This design was run with modified .lib files in place of the original ASAP7 PDK's. Gate delays, capacitances and power were changed (see the excerpt below), so these are not the results of the original ASAP7. The PDK's .lef, .gds and wire RC files are unchanged.

$ cat src/rtl/microwave_pkg.sv
// Shared constants and state encoding for the microwave cooking-time controller.
package microwave_pkg;
    localparam int BCD_W = 4;

    localparam logic [1:0] ST_IDLE  = 2'd0;
    localparam logic [1:0] ST_COOK  = 2'd1;
    localparam logic [1:0] ST_PAUSE = 2'd2;
    localparam logic [1:0] ST_DONE  = 2'd3;

    localparam logic [BCD_W-1:0] SEC_TENS_MAX = 4'd5;
    localparam logic [BCD_W-1:0] DIGIT_MAX    = 4'd9;

    typedef enum logic [1:0] {
        IDLE  = ST_IDLE,
        COOK  = ST_COOK,
        PAUSE = ST_PAUSE,
        DONE  = ST_DONE
    } state_t;
endpackage

$ cat src/rtl/microwave_timer_ctrl_digit.sv
// One BCD display digit that counts down with wrap to MAX and a borrow to the next digit.
module bcd_down_digit
    import microwave_pkg::*;
#(
    parameter logic [BCD_W-1:0] MAX = DIGIT_MAX
) (
    input  logic             clk,
    input  logic             reset,
    input  logic             load,
    input  logic [BCD_W-1:0] load_val,
    input  logic             dec,
    output logic             borrow_out,
    output logic [BCD_W-1:0] digit
);
    // Borrow is combinational so the whole MM:SS chain ripples on one edge.
    assign borrow_out = dec && (digit == '0);

    always_ff @(posedge clk) begin
        if (reset)
            digit <= '0;
        else if (load)
            digit <= load_val;
        else if (dec)
            digit <= (digit == '0) ? MAX : digit - 1'b1;
    end
endmodule

$ cat src/rtl/microwave_timer_ctrl.sv
// Microwave cooking timer: keypad entry into MM:SS BCD, 1 s countdown, door interlock.
// Optional DONE beep is built when the DONE_BEEP_EN macro is defined.
module microwave_timer_ctrl
    import microwave_pkg::*;
#(
    parameter int TICK_DIV   = 10,
    parameter int BEEP_TICKS = 3
) (
    input  logic             clk,
    input  logic             reset,
    input  logic             key_valid,
    input  logic [BCD_W-1:0] key_digit,
    input  logic             start,
    input  logic             stop,
    input  logic             door_open,
    output logic [BCD_W-1:0] min_tens,
    output logic [BCD_W-1:0] min_ones,
    output logic [BCD_W-1:0] sec_tens,
    output logic [BCD_W-1:0] sec_ones,
    output logic             magnetron,
    output logic             done,
    output logic [1:0]       state_o,
    output logic             beep
);
    localparam int CTR_W = $clog2(TICK_DIV);
    localparam logic [CTR_W-1:0] TICK_LAST = CTR_W'(TICK_DIV - 1);

    state_t state, state_nxt;
    logic [CTR_W-1:0] tick_ctr, tick_ctr_nxt;
    logic tick, cook_tick, load, is_zero, is_one, key_ok;
    // Index 3 = minute tens ... index 0 = second ones.
    logic [3:0][BCD_W-1:0] dig, load_val;
    logic [3:0] dec, borrow;
    logic borrow_unused;

    assign dec = {borrow[2:0], cook_tick};
    assign borrow_unused = borrow[3];

    for (genvar i = 0; i < 4; i++) begin : g_dig
        bcd_down_digit #(.MAX(i == 1 ? SEC_TENS_MAX : DIGIT_MAX)) u_dig (
            .clk        (clk),
            .reset      (reset),
            .load       (load),
            .load_val   (load_val[i]),
            .dec        (dec[i]),
            .borrow_out (borrow[i]),
            .digit      (dig[i])
        );
    end

    assign tick    = (tick_ctr == TICK_LAST);
    assign is_zero = (dig == 16'h0000);
    assign is_one  = (dig == 16'h0001);
    // A digit shifted into sec_tens must stay a legal 0-5.
    assign key_ok  = key_valid && (key_digit <= DIGIT_MAX) && (dig[0] <= SEC_TENS_MAX);

    always_comb begin
        state_nxt    = state;
        tick_ctr_nxt = tick_ctr;
        load         = 1'b0;
        load_val     = dig;
        cook_tick    = 1'b0;
        case (state)
            IDLE: begin
                tick_ctr_nxt = '0;
                if (stop) begin
                    load     = 1'b1;
                    load_val = '0;
                end else if (start) begin
                    if (!is_zero && !door_open)
                        state_nxt = COOK;
                end else if (key_ok) begin
                    load     = 1'b1;
                    load_val = {dig[2:0], key_digit};
                end
            end
            COOK: begin
                if (stop || door_open) begin
                    state_nxt = PAUSE;
                end else if (tick) begin
                    tick_ctr_nxt = '0;
                    cook_tick    = 1'b1;
                    if (is_one)
                        state_nxt = DONE;
                end else begin
                    tick_ctr_nxt = tick_ctr + 1'b1;
                end
            end
            PAUSE: begin
                if (stop) begin
                    state_nxt    = IDLE;
                    tick_ctr_nxt = '0;
                    load         = 1'b1;
                    load_val     = '0;
                end else if (start && !door_open) begin
                    state_nxt = COOK;
                end
            end
            DONE: begin
`ifdef DONE_BEEP_EN
                tick_ctr_nxt = tick ? '0 : tick_ctr + 1'b1;
`else
                tick_ctr_nxt = '0;
`endif
                if (stop || start || key_valid) begin
                    state_nxt    = IDLE;
                    tick_ctr_nxt = '0;
                end
            end
            default: state_nxt = IDLE;
        endcase
    end

    always_ff @(posedge clk) begin
        if (reset) begin
            state    <= IDLE;
            tick_ctr <= '0;
        end else begin
            state    <= state_nxt;
            tick_ctr <= tick_ctr_nxt;
        end
    end

`ifdef DONE_BEEP_EN
    localparam int BEEP_W = $clog2(BEEP_TICKS + 1);
    logic [BEEP_W-1:0] beep_cnt;

    always_ff @(posedge clk) begin
        if (reset)
            beep_cnt <= '0;
        else if (state != DONE && state_nxt == DONE)
            beep_cnt <= BEEP_W'(BEEP_TICKS);
        else if (state == DONE && tick && beep_cnt != '0)
            beep_cnt <= beep_cnt - 1'b1;
    end

    assign beep = (state == DONE) && (beep_cnt != '0);
`else
    localparam int beep_ticks_unused = BEEP_TICKS;
    assign beep = 1'b0;
`endif

    assign min_tens  = dig[3];
    assign min_ones  = dig[2];
    assign sec_tens  = dig[1];
    assign sec_ones  = dig[0];
    assign magnetron = (state == COOK) && !door_open;
    assign done      = (state == DONE);
    assign state_o   = state;
endmodule

$ cat config.mk
export PLATFORM = asap7
export DESIGN_NAME = microwave_timer_ctrl
export DESIGN_NICKNAME = d
export VERILOG_FILES = /design/src/rtl/microwave_pkg.sv /design/src/rtl/microwave_timer_ctrl_digit.sv /design/src/rtl/microwave_timer_ctrl.sv
export SDC_FILE = /design/constraint.sdc
export NUM_CORES = 1
export LEC_CHECK = 0
export ABC_CLOCK_PERIOD_IN_PS = 1870
export BUFFER_PORTS_ARGS = -buffer_cell BUFx2_ASAP7_75t_R
export CORE_MARGIN = 3
export CORE_UTILIZATION = 55
export CORNER = TC
export DETAILED_ROUTE_END_ITERATION = 10
export PLACE_DENSITY = 0.79
export SLEW_MARGIN = 40
export SYNTH_ARGS = -nofsm -noshare
export SYNTH_HDL_FRONTEND = slang
export SYNTH_HIERARCHICAL = 1
export SYNTH_MINIMUM_KEEP_SIZE = 0
export SYNTH_SLANG_ARGS = --single-unit
export TC_NLDM_LIB_FILES = /design/modified/asap7sc7p5t_AO_RVT_TT_nldm_211120.lib /design/modified/asap7sc7p5t_INVBUF_RVT_TT_nldm_220122.lib /design/modified/asap7sc7p5t_OA_RVT_TT_nldm_211120.lib /design/modified/asap7sc7p5t_SIMPLE_RVT_TT_nldm_211120.lib /design/modified/asap7sc7p5t_SEQ_RVT_TT_nldm_220123.lib
$ cat constraint.sdc
# times in ps, capacitances in fF
create_clock -name clk -period 1870 [get_ports clk]
set_clock_uncertainty 20 [all_clocks]
set_input_delay 280.5 -clock clk [delete_from_list [all_inputs] [get_ports clk]]
set_output_delay 280.5 -clock clk [all_outputs]
set_load 0.5 [all_outputs]
$ cat asap7_excerpts/config.mk
# Some lines of asap7/config.mk
# The design's config.mk overrides what is set with ?=.
export DONT_USE_CELLS          = *x1p*_ASAP7* *xp*_ASAP7*
export DONT_USE_CELLS          += SDF* ICG*
export IO_PLACER_H             ?= M4
export IO_PLACER_V             ?= M5
export MIN_ROUTING_LAYER       ?= M2
export MIN_CLK_ROUTING_LAYER   ?= M4
export MAX_ROUTING_LAYER       ?= M7
$ cat asap7_excerpts/tech.lef
# Some lines of asap7/lef/asap7_tech_1x_201209.lef
LAYER M2
  TYPE ROUTING ;
  DIRECTION HORIZONTAL ;
  WIDTH 0.018 ;
  PITCH 0.045 0.036 ;
END M2
LAYER M3
  TYPE ROUTING ;
  DIRECTION VERTICAL ;
  PITCH 0.036 ;
  WIDTH 0.018 ;
END M3
LAYER M4
  TYPE ROUTING ;
  DIRECTION HORIZONTAL ;
  PITCH 0.048 ;
  WIDTH 0.024 ;
END M4
LAYER M5
  TYPE ROUTING ;
  DIRECTION VERTICAL ;
  PITCH 0.048 ;
  WIDTH 0.024 ;
END M5
LAYER M6
  TYPE ROUTING ;
  DIRECTION HORIZONTAL ;
  PITCH 0.064 ;
  WIDTH 0.032 ;
END M6
LAYER M7
  TYPE ROUTING ;
  DIRECTION VERTICAL ;
  PITCH 0.064 ;
  WIDTH 0.032 ;
  TYPE ROUTING ;
  DIRECTION VERTICAL ;
END M7
# Some lines of asap7/lef/asap7sc7p5t_28_R_1x_220121a.lef
SITE asap7sc7p5t
  CLASS CORE ;
  SIZE 0.054 BY 0.270 ;
END asap7sc7p5t
$ cat asap7_excerpts/setRC.tcl
# Some lines of asap7/setRC.tcl
# Resistance in kohm and capacitance in fF, per um of wire. Final timing uses extracted values instead.
set_layer_rc -layer M2 -resistance 4.62311E-02 -capacitance 1.84542E-01
set_layer_rc -layer M3 -resistance 3.63251E-02 -capacitance 1.53955E-01
set_layer_rc -layer M4 -resistance 2.03083E-02 -capacitance 1.89434E-01
set_layer_rc -layer M5 -resistance 1.93005E-02 -capacitance 1.71593E-01
set_layer_rc -layer M6 -resistance 1.18619E-02 -capacitance 1.76146E-01
set_layer_rc -layer M7 -resistance 1.25311E-02 -capacitance 1.47030E-01
set_wire_rc -signal -resistance 3.23151E-02 -capacitance 1.73323E-01
set_wire_rc -clock -resistance 5.13971E-02 -capacitance 1.44549E-01
$ cat asap7_excerpts/modified/cells.lib
/* modified .lib: these are not the original PDK's values */
/* Excerpt of the modified library that the flow read. It holds, for a selection of cell families,
   the type with the most instances after synthesis (run 1). Some cells of the worst setup path
   after layout (run 1) are included. Some of that path's arcs have their delay table, with only the
   index points near the path's slews and loads. Where several tables fit an arc's edges, the
   slowest sets its delay; tables that set no delay on this path are left out. The other tables are
   samples, cut to their first index points. Units and nominal conditions, the same in each file,
   are given once. Everything else is left out. */
/* /design/modified/asap7sc7p5t_AO_RVT_TT_nldm_211120.lib (modified) */
library (asap7sc7p5t_AO_RVT_TT_nldm_211120) {
  delay_model : table_lookup;
  capacitive_load_unit (1,ff);
  leakage_power_unit : "1pW";
  time_unit : "1ps";
  voltage_unit : "1V";
  nom_voltage : 0.7;
  lu_table_template (delay_template_7x7_x1) {
    variable_1 : input_net_transition;
    variable_2 : total_output_net_capacitance;
  }
  cell (AO21x1_ASAP7_75t_R) {
    area : 0.08748;
    leakage_power () {
      value : 84.9331;
    }
    pin (Y) {
      direction : output;
      function : "(A1 * A2) + (B)";
      max_capacitance : 46.08;
      timing () {
        related_pin : "A2";
        timing_sense : positive_unate;
        timing_type : combinational;
        cell_rise (delay_template_7x7_x1) {
          index_1 ("20, 40, 80");
          index_2 ("0.72, 1.44");
          values ( \
            "22.9209, 26.4662", \
            "27.2528, 30.8916", \
            "33.2507, 36.9422" \
          );
        }
      }
    }
    pin (A1) {
      direction : input;
      capacitance : 0.644989;
    }
    pin (A2) {
      direction : input;
      capacitance : 0.661223;
    }
    pin (B) {
      direction : input;
      capacitance : 0.662055;
    }
  }
}
/* /design/modified/asap7sc7p5t_INVBUF_RVT_TT_nldm_220122.lib (modified) */
library (asap7sc7p5t_INVBUF_RVT_TT_nldm_211120) {
  lu_table_template (delay_template_7x7_x1) {
    variable_1 : input_net_transition;
    variable_2 : total_output_net_capacitance;
  }
  power_lut_template (power_template_7x7_x1) {
    variable_1 : input_transition_time;
    variable_2 : total_output_net_capacitance;
  }
  cell (BUFx2_ASAP7_75t_R) {
    area : 0.0729;
    pin (Y) {
      direction : output;
      function : "A";
      max_capacitance : 92.16;
      timing () {
        related_pin : "A";
        timing_sense : positive_unate;
        timing_type : combinational;
        cell_fall (delay_template_7x7_x1) {
          index_1 ("5, 10, 20");
          index_2 ("2.88, 5.76, 11.52");
          values ( \
            "20.0115, 24.9059, 33.9066", \
            "21.599, 26.4939, 35.4951", \
            "24.9418, 29.7744, 38.8705" \
          );
        }
      }
    }
    pin (A) {
      direction : input;
      capacitance : 0.507565;
    }
  }
  cell (BUFx6f_ASAP7_75t_R) {
    area : 0.1458;
    leakage_power () {
      value : 249.656;
    }
    pin (Y) {
      direction : output;
      function : "A";
      max_capacitance : 184.32;
    }
    pin (A) {
      direction : input;
      capacitance : 1.14273;
    }
  }
  cell (INVx1_ASAP7_75t_R) {
    area : 0.04374;
    leakage_power () {
      value : 43.9966;
    }
    pin (Y) {
      direction : output;
      function : "!A";
      max_capacitance : 46.08;
      timing () {
        related_pin : "A";
        timing_sense : negative_unate;
        timing_type : combinational;
        cell_rise (delay_template_7x7_x1) {
          index_1 ("5, 10");
          index_2 ("0.72, 1.44, 2.88");
          values ( \
            "8.01229, 11.4158, 18.0676", \
            "10.0913, 13.4744, 20.083" \
          );
        }
      }
      internal_power () {
        related_pin : "A";
        rise_power (power_template_7x7_x1) {
          index_1 ("5, 10, 20");
          index_2 ("0.72, 1.44, 2.88");
          values ( \
            "0.21519, 0.22082, 0.224624", \
            "0.205739, 0.211051, 0.212678", \
            "0.202426, 0.205784, 0.212458" \
          );
        }
      }
    }
    pin (A) {
      direction : input;
      capacitance : 0.762511;
    }
  }
}
/* /design/modified/asap7sc7p5t_OA_RVT_TT_nldm_211120.lib (modified) */
library (asap7sc7p5t_OA_RVT_TT_nldm_211120) {
  lu_table_template (delay_template_7x7_x1) {
    variable_1 : input_net_transition;
    variable_2 : total_output_net_capacitance;
  }
  cell (OA211x2_ASAP7_75t_R) {
    area : 0.11664;
    leakage_power () {
      value : 76.0541;
    }
    pin (Y) {
      direction : output;
      function : "(A1 * B * C) + (A2 * B * C)";
      max_capacitance : 92.16;
      timing () {
        related_pin : "A1";
        timing_sense : positive_unate;
        timing_type : combinational;
        cell_rise (delay_template_7x7_x1) {
          index_1 ("5, 10");
          index_2 ("1.44, 2.88");
          values ( \
            "21.8813, 25.3636", \
            "23.0533, 26.54" \
          );
        }
      }
    }
    pin (A1) {
      direction : input;
      capacitance : 0.488092;
    }
    pin (A2) {
      direction : input;
      capacitance : 0.516908;
    }
    pin (B) {
      direction : input;
      capacitance : 0.393812;
    }
    pin (C) {
      direction : input;
      capacitance : 0.404454;
    }
  }
}
/* /design/modified/asap7sc7p5t_SIMPLE_RVT_TT_nldm_211120.lib (modified) */
library (asap7sc7p5t_SIMPLE_RVT_TT_nldm_211120) {
  lu_table_template (delay_template_7x7_x1) {
    variable_1 : input_net_transition;
    variable_2 : total_output_net_capacitance;
  }
  power_lut_template (power_template_7x7_x1) {
    variable_1 : input_transition_time;
    variable_2 : total_output_net_capacitance;
  }
  cell (AND2x2_ASAP7_75t_R) {
    area : 0.08748;
    leakage_power () {
      value : 130.314;
    }
    pin (Y) {
      direction : output;
      function : "(A * B)";
      max_capacitance : 92.16;
      internal_power () {
        related_pin : "B";
        rise_power (power_template_7x7_x1) {
          index_1 ("5, 10");
          index_2 ("1.44, 2.88");
          values ( \
            "0.190856, 0.199496", \
            "0.187169, 0.195715" \
          );
        }
      }
    }
    pin (A) {
      direction : input;
      capacitance : 0.483326;
    }
    pin (B) {
      direction : input;
      capacitance : 0.526322;
    }
  }
  cell (AND3x1_ASAP7_75t_R) {
    area : 0.08748;
    pin (Y) {
      direction : output;
      function : "(A * B * C)";
      max_capacitance : 46.08;
      timing () {
        related_pin : "C";
        timing_sense : positive_unate;
        timing_type : combinational;
        cell_rise (delay_template_7x7_x1) {
          index_1 ("20, 40, 80");
          index_2 ("1.44, 2.88, 5.76");
          values ( \
            "36.615, 44.543, 59.0668", \
            "40.297, 48.344, 62.9381", \
            "45.8624, 54.0591, 68.9506" \
          );
        }
      }
    }
    pin (A) {
      direction : input;
      capacitance : 0.589755;
    }
    pin (B) {
      direction : input;
      capacitance : 0.553015;
    }
    pin (C) {
      direction : input;
      capacitance : 0.55229;
    }
  }
  cell (NAND2x1_ASAP7_75t_R) {
    area : 0.08748;
    leakage_power () {
      value : 43.793;
    }
    pin (Y) {
      direction : output;
      function : "(!A) + (!B)";
      max_capacitance : 46.08;
      timing () {
        related_pin : "A";
        timing_sense : negative_unate;
        timing_type : combinational;
        cell_rise (delay_template_7x7_x1) {
          index_1 ("5, 10, 20");
          index_2 ("0.72, 1.44");
          values ( \
            "14.4242, 18.5444", \
            "16.8086, 21.0641", \
            "21.8935, 26.0688" \
          );
        }
      }
    }
    pin (A) {
      direction : input;
      capacitance : 0.851557;
    }
    pin (B) {
      direction : input;
      capacitance : 0.851685;
    }
  }
  cell (NOR2x1_ASAP7_75t_R) {
    area : 0.08748;
    leakage_power () {
      value : 73.8565;
    }
    pin (Y) {
      direction : output;
      function : "(!A * !B)";
      max_capacitance : 46.08;
      timing () {
        related_pin : "A";
        timing_sense : negative_unate;
        timing_type : combinational;
        cell_rise (delay_template_7x7_x1) {
          index_1 ("20, 40");
          index_2 ("1.44, 2.88, 5.76");
          values ( \
            "22.7074, 30.4799, 45.8157", \
            "28.0329, 37.1972, 53.1823" \
          );
        }
      }
    }
    pin (A) {
      direction : input;
      capacitance : 1.17159;
    }
    pin (B) {
      direction : input;
      capacitance : 1.1901;
    }
  }
  cell (OR3x1_ASAP7_75t_R) {
    area : 0.08748;
    leakage_power () {
      value : 48.4054;
    }
    pin (Y) {
      direction : output;
      function : "(A) + (B) + (C)";
      max_capacitance : 46.08;
      timing () {
        related_pin : "A";
        timing_sense : positive_unate;
        timing_type : combinational;
        cell_rise (delay_template_7x7_x1) {
          index_1 ("5, 10");
          index_2 ("0.72, 1.44, 2.88");
          values ( \
            "14.5021, 17.8378, 24.177", \
            "16.3286, 19.658, 26.0072" \
          );
        }
      }
    }
    pin (A) {
      direction : input;
      capacitance : 0.485037;
    }
    pin (B) {
      direction : input;
      capacitance : 0.453511;
    }
    pin (C) {
      direction : input;
      capacitance : 0.453745;
    }
  }
  cell (TIELOx1_ASAP7_75t_R) {
    area : 0.04374;
    leakage_power () {
      value : 0.827795;
    }
    pin (L) {
      direction : output;
      function : "0";
    }
  }
  cell (XNOR2x1_ASAP7_75t_R) {
    area : 0.17496;
    pin (Y) {
      direction : output;
      function : "(A * B) + (!A * !B)";
      max_capacitance : 46.08;
      timing () {
        related_pin : "B";
        timing_sense : positive_unate;
        timing_type : combinational;
        when : "A";
        cell_rise (delay_template_7x7_x1) {
          index_1 ("10, 20, 40");
          index_2 ("0.72, 1.44");
          values ( \
            "23.1774, 25.5256", \
            "25.7965, 28.089", \
            "30.0146, 32.4076" \
          );
        }
      }
    }
    pin (A) {
      direction : input;
      capacitance : 1.53476;
    }
    pin (B) {
      direction : input;
      capacitance : 1.53151;
    }
  }
  cell (XNOR2x2_ASAP7_75t_R) {
    area : 0.16038;
    leakage_power () {
      value : 179.768;
    }
    pin (Y) {
      direction : output;
      function : "(A * B) + (!A * !B)";
      max_capacitance : 92.16;
    }
    pin (A) {
      direction : input;
      capacitance : 0.982382;
    }
    pin (B) {
      direction : input;
      capacitance : 0.949751;
    }
  }
}
/* /design/modified/asap7sc7p5t_SEQ_RVT_TT_nldm_220123.lib (modified) */
library (asap7sc7p5t_SEQ_RVT_TT_nldm_220123) {
  lu_table_template (delay_template_7x7) {
    variable_1 : input_net_transition;
    variable_2 : total_output_net_capacitance;
  }
  power_lut_template (passive_power_template_7x1) {
    variable_1 : input_transition_time;
  }
  cell (DFFHQNx1_ASAP7_75t_R) {
    area : 0.2916;
    leakage_power () {
      value : 117.166;
    }
    pin (QN) {
      direction : output;
      function : "IQN";
      max_capacitance : 46.08;
      timing () {
        related_pin : "CLK";
        timing_sense : non_unate;
        timing_type : rising_edge;
        cell_rise (delay_template_7x7) {
          index_1 ("5, 10, 20");
          index_2 ("0.72, 1.44, 2.88");
          values ( \
            "53.9184, 59.5223, 68.6491", \
            "55.903, 61.5132, 70.642", \
            "59.65, 65.2618, 74.3896" \
          );
        }
      }
    }
    pin (CLK) {
      direction : input;
      capacitance : 0.560188;
      internal_power () {
        when : "(!D * !QN)";
        fall_power (passive_power_template_7x1) {
          index_1 ("5, 10");
          values ( \
            "0.780418, 0.775751" \
          );
        }
      }
    }
    pin (D) {
      direction : input;
      capacitance : 0.65941;
    }
    ff (IQN,IQNN) {
      clocked_on : "CLK";
      next_state : "!D";
    }
  }
}
The following results are with the modified .lib, not the original.
; ---- The excerpt's cells in the synthesized netlist (run 1)
[synth_cell_usage]
columns = cell_type, n, total_area_um2
row1 = INVx1, 37, 1.618
row2 = AND2x2, 24, 2.100
row3 = DFFHQNx1, 22, 6.415
row4 = AO21x1, 15, 1.312
row5 = OR3x1, 13, 1.137
row6 = NAND2x1, 11, 0.962
row7 = OA211x2, 9, 1.050
row8 = AND3x1, 6, 0.525
row9 = XNOR2x2, 4, 0.642
row10 = BUFx6f, 4, 0.583
row11 = NOR2x1, 4, 0.350
row12 = BUFx2, 4, 0.292
row13 = XNOR2x1, 3, 0.525
row14 = TIELOx1, 1, 0.044
row15 = types not in the excerpt (25), 66, 8.019
row16 = total, 223, 25.573

; ---- Worst setup path after layout (run 1), arc by arc
; With extracted wires. A load is pins plus wire; the timer also models wire resistance, so a delay can differ from the table's value at that load.
[layout_launch]
kind = input to register
port_arrival_ps = 280.5
[layout_path_arcs]
columns = cell_type, arc, edges, input_wire_delay_ps, input_slew_ps, output_load_fF, arc_delay_ps
row1 = BUFx2, A to Y, fall to fall, 0.1, 0.2, 6.53, 24.3
row2 = NOR2x1, A to Y, fall to rise, 0.5, 25.7, 1.52, 24.6
row3 = AND3x1, C to Y, rise to rise, 0.2, 26.7, 2.63, 44.4
row4 = AND2x2, A to Y, rise to rise, 0.1, 37.8, 3.70, 39.3
row5 = AND4x2, D to Y, rise to rise, 0.3, 27.4, 2.73, 53.6
row6 = AND2x2, B to Y, rise to rise, 0.1, 28.9, 4.11, 40.1
row7 = AND3x4, C to Y, rise to rise, 0.2, 30.1, 3.41, 41.4
row8 = AND3x1, C to Y, rise to rise, 0.2, 20.5, 3.88, 49.4
row9 = AND4x2, D to Y, rise to rise, 0.6, 51.1, 2.84, 57.6
row10 = AND2x2, B to Y, rise to rise, 0.2, 29.4, 3.49, 38.6
row11 = AND4x2, D to Y, rise to rise, 0.2, 26.6, 2.42, 52.2
row12 = XNOR2x1, B to Y, rise to rise, 0.3, 27.2, 0.77, 27.5
row13 = AO21x1, A2 to Y, rise to rise, 0.1, 25.9, 1.06, 25.8
row14 = AND2x4, B to Y, rise to rise, 0.1, 16.2, 0.69, 23.9
[layout_path_end]
arrival_ps = 826.3
required_time_ps = 1884.3
slack_ps = 1058.0

The following results are with the modified .lib, not the original.
==> impl_metrics.yaml, run 1 <==
synthesis:
  netlist_instances: 222
  syn-num-nets: 232
  yosysWarningCount: 36
  syn_avg_cell_area_um2: 0.115
  synth.cell_area_um2: 25.5
worst_setup_path:
  crit_type: "primary input to register"
  path_max_fanout: 6
  required_ps: 1884
  start_kind: "primary input"
  crit_arrival_ps: 826
  rrSetupSlack_ps: 1189
  setup.worst_path.end_class: "register"
clock_tree:
  cts.reportedPaths.clkPinSlew_ps: 38
  clk_latency_ps: 46
  cts.htree.levels: 1
  numClockSinks: 22
  cts_resized: 0
  cts_hold_buf: 0
  cts_buffers: 3
  cts_tree: "done"
  cts_root_buf: "BUFx2"
  postCtsSetupRepairBufs: 0
  cts_max_path_buffers: 2
timing:
  rsz0062_at_grt: "no"
  worst_slack_ps: 1058
  tightest_slew_ps: 163
  setup_viol: 0
  slew_headroom_pct: 49.2
  finalCritPeriodShare_pct: 43.4
  finalMaxSlewViolations: 0
  finalSetupTns_ps: 0
  fin_crit_ps: 812
  holdWs_ps: 59.1
  timing.fmax_mhz: 1230
  hold_viol_final: 0
floorplanning:
  fp-row-count: 24
  die_h_um: 12.8
  io_pins: 31
  design.core.area_um2: 43.7
  start_util_pct: 58.3
  die_w_um: 12.8
  die-area_um2: 164
routing:
  vias: 2043
  viasPerCell: 6.97
  wire_per_inst_um: 1.92
  drc: 0
  drtIter0Drc: 64
  drtPass1Iterations: 4
  wirelength_um: 563
  ant_nets: 0
global_route:
  grt_usage_pct: 4.15
  grt_pass1_wl_um: 905
  grt_overflow: 0
  grt_pass1_vias: 1925
  grt_start_max_net_pins: 22
place:
  hpwl_um: 452
  numPortBuffers: 29
  place.gp.congestion: 0.526
  pre_cts_slack_ps: 1003
cells_and_area:
  drive_gt1_share_pct: 40.8
  area_delta_synth_final_pct: 10.9
  fillers: 263
  num_antenna_cells: 0
  nNetsFinal: 257
flow_run:
  cap_violations: 0
power_and_ir_drop:
  power.density_nw_per_um2: 2230
  irDropWorstVdd_v: 0.000471
  power_leakage_nw: 18.3
status:
  status: "completed"
worst_hold_path:
  hp-class: "register to register"
-- cell usage in the layout, fill, tap and decap left out, drive strengths merged, types with 3 or more instances in the layout --
| cell type | instances |
|---|---|
| OAI21 | 6 |
| NAND2 | 12 |
| OR3 | 14 |
| INV | 39 |
| AND4 | 5 |
| BUF | 32 |
| OR4 | 4 |
| AOI211 | 4 |
| AND2 | 26 |
| XNOR2 | 7 |
| OA211 | 9 |
| NOR2 | 5 |
| AO32 | 16 |
| AOI21 | 3 |
| DFFHQN | 22 |
| OA21 | 7 |
| AND3 | 8 |
| AO21 | 15 |
-- where the power goes --
| part | internal [mW] | total, mW | switching [mW] |
|---|---|---|---|
| clock network | 0.00264 | 0.00732 | 0.00468 |
| registers | 0.0228 | 0.0258 | 0.00303 |
| logic | 0.0157 | 0.0298 | 0.0141 |
-- metal layers --
| metal | track usage (%) | up-vias | wire length [um] | part of all wire, % |
|---|---|---|---|---|
| M3 | 8.00 | 130 | 263 | 47 |
| M5 | 1.35 | 0 | 23 | 4.1 |
| M6 | 0 | 0 | 0 | 0 |
| M7 | 0 | - | 0 | 0 |
| M2 | 8.81 | 1071 | 209 | 37 |
| M4 | 1.96 | 19 | 67 | 12 |
| M1 | - | 823 | - | - |
-- registers in the layout, summed over array words and instances, names as in the netlist --
register	flops
g_dig.u_dig/digit	16
state_o	2
tick_ctr	4
-- final cells by class --
type,instances,area [um^2],area share [%]
clock buffers,3,0.219,0.774
inverters,39,1.74,6.14
repair buffers,29,2.11,7.48
multi-input cells,151,16.3,57.8
tie cells,1,0.0437,0.155
flip-flops and latches,22,6.42,22.7
well taps,48,1.40,4.95
-- critical path, stage by stage --
cell	delay, ps
BUFx2	24
NOR2x1	25
AND3x1	44
AND2x2	39
AND4x2	54
AND2x2	40
AND3x4	41
AND3x1	49
AND4x2	58
AND2x2	39
AND4x2	52
XNOR2x1	27
AO21x1	26
AND2x4	24
-- worst paths after layout --
check,from,end,depth (start not counted)
setup reg to reg,state_o[0]$_SDFFE_PP0P_,g_dig[3].u_dig/digit[3]$_SDFFE_PP0P_,13
setup / recovery,stop,g_dig[3].u_dig/digit[3]$_SDFFE_PP0P_,14
hold reg to reg,tick_ctr[3]$_SDFFE_PP0P_,tick_ctr[3]$_SDFFE_PP0P_,2
hold / removal,tick_ctr[3]$_SDFFE_PP0P_,tick_ctr[3]$_SDFFE_PP0P_,2
-- stage by stage --
stage | utilization [%] | power [mW] | instances | instance area [um^2]
after floorplan | - | 0.0536 | 222 | 25.5
after global placement | 64.1 | 0.0566 | 290 | 28.0
after detailed placement | 64.1 | 0.0566 | 290 | 28.0
after CTS | 64.6 | 0.0631 | 293 | 28.3
after global routing | 64.6 | 0.0651 | 293 | 28.3
final | 64.6 | 0.0630 | 293 | 28.3
Power figures use the tool's default switching activity.
==> run 2, diff against run 1 <==
- ABC_CLOCK_PERIOD_IN_PS: 1870 -> 705
- CORE_UTILIZATION: 55 -> 52
- PLACE_DENSITY: 0.79 -> 0.78
- clock period: 1870 -> 705 ps (I/O delays scaled with it)
The following results are with the modified .lib, not the original.
==> impl_metrics.yaml, run 2 (synthesis gave the netlist of run 1 again) <==
floorplanning:
  die_w_um: 13
  fp-row-count: 25
  design.core.area_um2: 47.0
  die_h_um: 13
  die-area_um2: 169
  io_pins: 31
  start_util_pct: 54.2
routing:
  wl_m3_um: 270
  viasPerCell: 7.06
  wirelength_um: 592
  vias: 2117
  drtIter0Drc: 39
  drtPass1Iterations: 2
  wire_per_inst_um: 1.97
  m2_length_um: 219
  ant_nets: 0
  routed-wl-m4_um: 68
  drc: 0
clock_tree:
  cts_tree: "done"
  cts_resized: 0
  postCtsSetupRepairBufs: 0
  cts_max_path_buffers: 2
  numClockSinks: 22
  cts.htree.levels: 1
  clk_latency_ps: 46
  cts_hold_buf: 0
  cts.reportedPaths.clkPinSlew_ps: 38
  cts_root_buf: "BUFx2"
  cts_buffers: 3
status:
  status: "completed"
worst_setup_path:
  crit_buf_inv: 1
  crit_type: "register to register"
  critPathLaunch: "tick_ctr[0]$_SDFFE_PP0P_"
  setup.worst_path.end_class: "register"
  critPathTopFamily: "simple AND/OR/NAND/NOR gates"
  r2r-start: "tick_ctr[0]$_SDFFE_PP0P_"
  required_ps: 720
  crit_path_top_delay_cell: "DFFHQNx1"
  path_max_fanout: 6
  start_kind: "register"
  crit_arrival_ps: 658
  critPathMaxStageDelay_ps: 81
  path_cells: "INVx1, AND4x1, AND2x2, AND4x2, AND2x2, AND3x4, AND3x1, AND4x2, AND2x2, AND4x2, XNOR2x1, AO21x1, AND2x4"
place:
  hpwl_um: 461
  place.gp.congestion: 0.524
  numPortBuffers: 29
  numPlacedInstances: 297
timing:
  fin_crit_ps: 643
  timing.fmax_mhz: 1550
  rsz0062_at_grt: "no"
  holdWs_ps: 59.5
  finalCritPeriodShare_pct: 91.2
  setup_viol: 0
  hold_viol_final: 0
  finalMaxSlewViolations: 0
  tightest_slew_ps: 164
  slew_headroom_pct: 48.7
  finalSetupTns_ps: 0
power_and_ir_drop:
  power_leakage_nw: 18.8
  p_total_mw: 0.172
  power.density_nw_per_um2: 5990
  irDropWorstVdd_v: 0.000943
cells_and_area:
  layout_commonest_cell: "INVx1"
  drive_gt1_share_pct: 42.0
  nNetsFinal: 262
  top_register: "g_dig.u_dig/digit"
  num_antenna_cells: 0
  layout_common_cells: "INVx1, BUFx2, AND2x2"
  largest_register_ffs: 16
  area_delta_synth_final_pct: 12.8
  layout.cells.non_filler: 300
flow_run:
  cap_violations: 0
global_route:
  grt_pass1_wl_um: 949
  grt_pass1_vias: 1899
  grt_start_max_net_pins: 22
  grt_overflow: 0
  grt_usage_pct: 4.27
worst_hold_path:
  hp-start: "tick_ctr[3]$_SDFFE_PP0P_"
  hp-class: "register to register"
[run 2: worst min-delay path: stages (launching register included)]
cell,delay (ps)
DFFHQNx1,68
AO21x1,22
AOI21x1,11
[run 2: area by class of cell]
type	instances	area [um^2]
timing repair buffer	34	2.55
multi-input combinational	151	16.3
fill	295	18.3
clock buffer	3	0.219
tap	50	1.46
inverter	39	1.74
sequential	22	6.42
tie	1	0.0437
[run 2: power breakdown]
part           switching, mW  internal (mW)  total (mW)
combinational         0.0433         0.0453      0.0887
sequential           0.00393         0.0605      0.0644
clock                 0.0122        0.00700      0.0192
[run 2: per-layer routing]
| layer | up-vias | share of wire, % | GRT usage, % |
|---|---|---|---|
| M1 | 834 | - | - |
| M2 | 1123 | 37 | 9.33 |
| M3 | 133 | 46 | 8.01 |
| M4 | 27 | 11 | 1.98 |
| M5 | 0 | 5.6 | 1.45 |
| M6 | 0 | 0 | 0 |
| M7 | - | 0 | 0 |
[run 2: worst paths after layout]
kind,endpoint,slack (ps),depth (start not counted)
worst max-delay path,g_dig[3].u_dig/digit[3]$_SDFFE_PP0P_,62,13
worst max register to register,g_dig[3].u_dig/digit[3]$_SDFFE_PP0P_,62,13
worst min-delay path,tick_ctr[3]$_SDFFE_PP0P_,60,2
worst min register to register,tick_ctr[3]$_SDFFE_PP0P_,60,2
[run 2: stage by stage]
| step | cell area, um^2 | util [%] | setup WS (ps) |
|---|---|---|---|
| after floorplan | 25.5 | - | 44.9 |
| after global placement | 28.5 | 60.7 | 38.8 |
| after detailed placement | 28.5 | 60.7 | 30.4 |
| after CTS | 28.8 | 61.1 | 64.5 |
| after global routing | 28.8 | 61.1 | 44.6 |
| final | 28.8 | 61.1 | 61.7 |
==> run 3, diff against run 2 <==
- CORE_UTILIZATION: 52 -> 53
- CTS_BUF_LIST: default -> BUFx2_ASAP7_75t_R
- PLACE_DENSITY: 0.78 -> 0.79
The following results are with the modified .lib, not the original.
==> impl_metrics.yaml, run 3 (synthesis gave the netlist of run 1 again) <==
clock_tree:
  cts.reportedPaths.clkPinSlew_ps: 37
  clk_latency_ps: 46
  cts_tree: "done"
  numClockSinks: 22
  cts_root_buf: "BUFx2"
  cts_resized: 0
  cts.htree.levels: 1
  postCtsSetupRepairBufs: 0
  cts_max_path_buffers: 2
  cts_buffers: 3
  cts_hold_buf: 0
power_and_ir_drop:
  power_leakage_nw: 18.5
  irDropWorstVdd_v: 0.00164
  power.density_nw_per_um2: 5960
floorplanning:
  die_w_um: 12.9
  design.core.area_um2: 44.4
  io_pins: 31
  start_util_pct: 57.3
  die-area_um2: 167
  fp-row-count: 24
  die_h_um: 12.9
cells_and_area:
  area_delta_synth_final_pct: 11.9
  nNetsFinal: 260
  num_antenna_cells: 0
  fillers: 261
  layout_commonest_cell: "INVx1"
  layout.cells.non_filler: 296
  drive_gt1_share_pct: 41.5
  largest_register_ffs: 16
  layout_common_cells: "INVx1, BUFx2, AND2x2"
  top_register: "g_dig.u_dig/digit"
routing:
  drc: 0
  drtPass1Iterations: 4
  viasPerCell: 6.98
  vias: 2067
  routed-wl-m4_um: 72
  wirelength_um: 562
  drtIter0Drc: 59
  wire_per_inst_um: 1.90
  wl_m3_um: 253
  m2_length_um: 208
  ant_nets: 0
global_route:
  grt_overflow: 0
  grt_start_max_net_pins: 22
  grt_usage_pct: 4.07
  grt_pass1_wl_um: 891
  grt_pass1_vias: 1898
worst_setup_path:
  path_max_fanout: 6
  crit_arrival_ps: 669
  required_ps: 722
  rrSetupSlack_ps: 53
  crit_type: "register to register"
  r2r-start: "tick_ctr[0]$_SDFFE_PP0P_"
  r2r-end: "g_dig[3].u_dig/digit[3]$_SDFFE_PP0P_"
  setup.worst_path.end_class: "register"
  reg2regPathDepth: 13
  start_kind: "register"
timing:
  timing.fmax_mhz: 1530
  rsz0062_at_grt: "no"
  finalSetupTns_ps: 0
  tightest_slew_ps: 157
  finalMaxSlewViolations: 0
  fin_crit_ps: 652
  finalCritPeriodShare_pct: 92.4
  setup_viol: 0
  hold_viol_final: 0
  holdWs_ps: 58.9
  worst_slack_ps: 53.3
  slew_headroom_pct: 50.9
worst_hold_path:
  hp-start: "tick_ctr[3]$_SDFFE_PP0P_"
  hold_path_end: "tick_ctr[3]$_SDFFE_PP0P_"
  holdPathStages: 2
  hp-class: "register to register"
place:
  pre_cts_slack_ps: 26.0
  numPlacedInstances: 293
  numPortBuffers: 29
  place.gp.congestion: 0.537
  hpwl_um: 442
flow_run:
  cap_violations: 0
status:
  status: "completed"
## run 3: cell count changes in the layout (fill, tap and decap cells not counted), sizes merged
cell  change
BUF       -2
## run 3: final cells by class
cell class                      count  area, um^2  area share [%]
Tie cell                            1      0.0437           0.153
Timing Repair Buffer               32        2.38            8.33
Clock buffer                        3       0.219           0.767
Multi-Input combinational cell    151        16.3            57.3
Tap cell                           48        1.40            4.91
Inverter                           39        1.74            6.08
Sequential cell                    22        6.42            22.5
## run 3: layer usage
metal | vias up | global-route usage [%] | share of wire [%]
M3 | 130 | 7.54 | 45
M1 | 830 | - | -
M4 | 23 | 1.91 | 13
M5 | 0 | 1.36 | 4.8
M7 | - | 0 | 0
M2 | 1084 | 9.00 | 37
M6 | 0 | 0 | 0
## run 3: how the worst max path moves through the flow
stage / startpoint / to / slack [ps] / cells past startpoint
after floorplan: stop / g_dig[3].u_dig/digit[3]$_SDFFE_PP0P_ / 45 / 14
after global placement: door_open / g_dig[3].u_dig/digit[3]$_SDFFE_PP0P_ / 33 / 14
after detailed placement: door_open / g_dig[3].u_dig/digit[3]$_SDFFE_PP0P_ / 26 / 14
after CTS: tick_ctr[0]$_SDFFE_PP0P_ / g_dig[3].u_dig/digit[3]$_SDFFE_PP0P_ / 54 / 13
after global routing: tick_ctr[0]$_SDFFE_PP0P_ / g_dig[3].u_dig/digit[3]$_SDFFE_PP0P_ / 34 / 13
final: tick_ctr[0]$_SDFFE_PP0P_ / g_dig[3].u_dig/digit[3]$_SDFFE_PP0P_ / 53 / 13
## run 3: power breakdown
part / switching (mW) / leakage, nW / internal [mW]
logic: 0.0422 / 15.9 / 0.0442
registers: 0.00399 / 2.48 / 0.0605
clock network: 0.0122 / 0.125 / 0.00700
## run 3: critical path, stage by stage (launching register included)
cell and delay (ps):
DFFHQNx1 80, INVx1 40, AND4x1 53, AND2x2 39
AND4x2 54, AND2x2 40, AND3x4 41, AND3x1 48
AND4x2 58, AND2x2 39, AND4x2 52, XNOR2x1 27
AO21x1 26, AND2x4 24
## run 3: through the flow
| stage | power, mW | cell area [um^2] | util (%) |
|---|---|---|---|
| after floorplan | 0.142 | 25.5 | - |
| after global placement | 0.153 | 28.3 | 63.7 |
| after detailed placement | 0.153 | 28.3 | 63.7 |
| after CTS | 0.170 | 28.5 | 64.2 |
| after global routing | 0.176 | 28.5 | 64.2 |
| final | 0.170 | 28.5 | 64.2 |
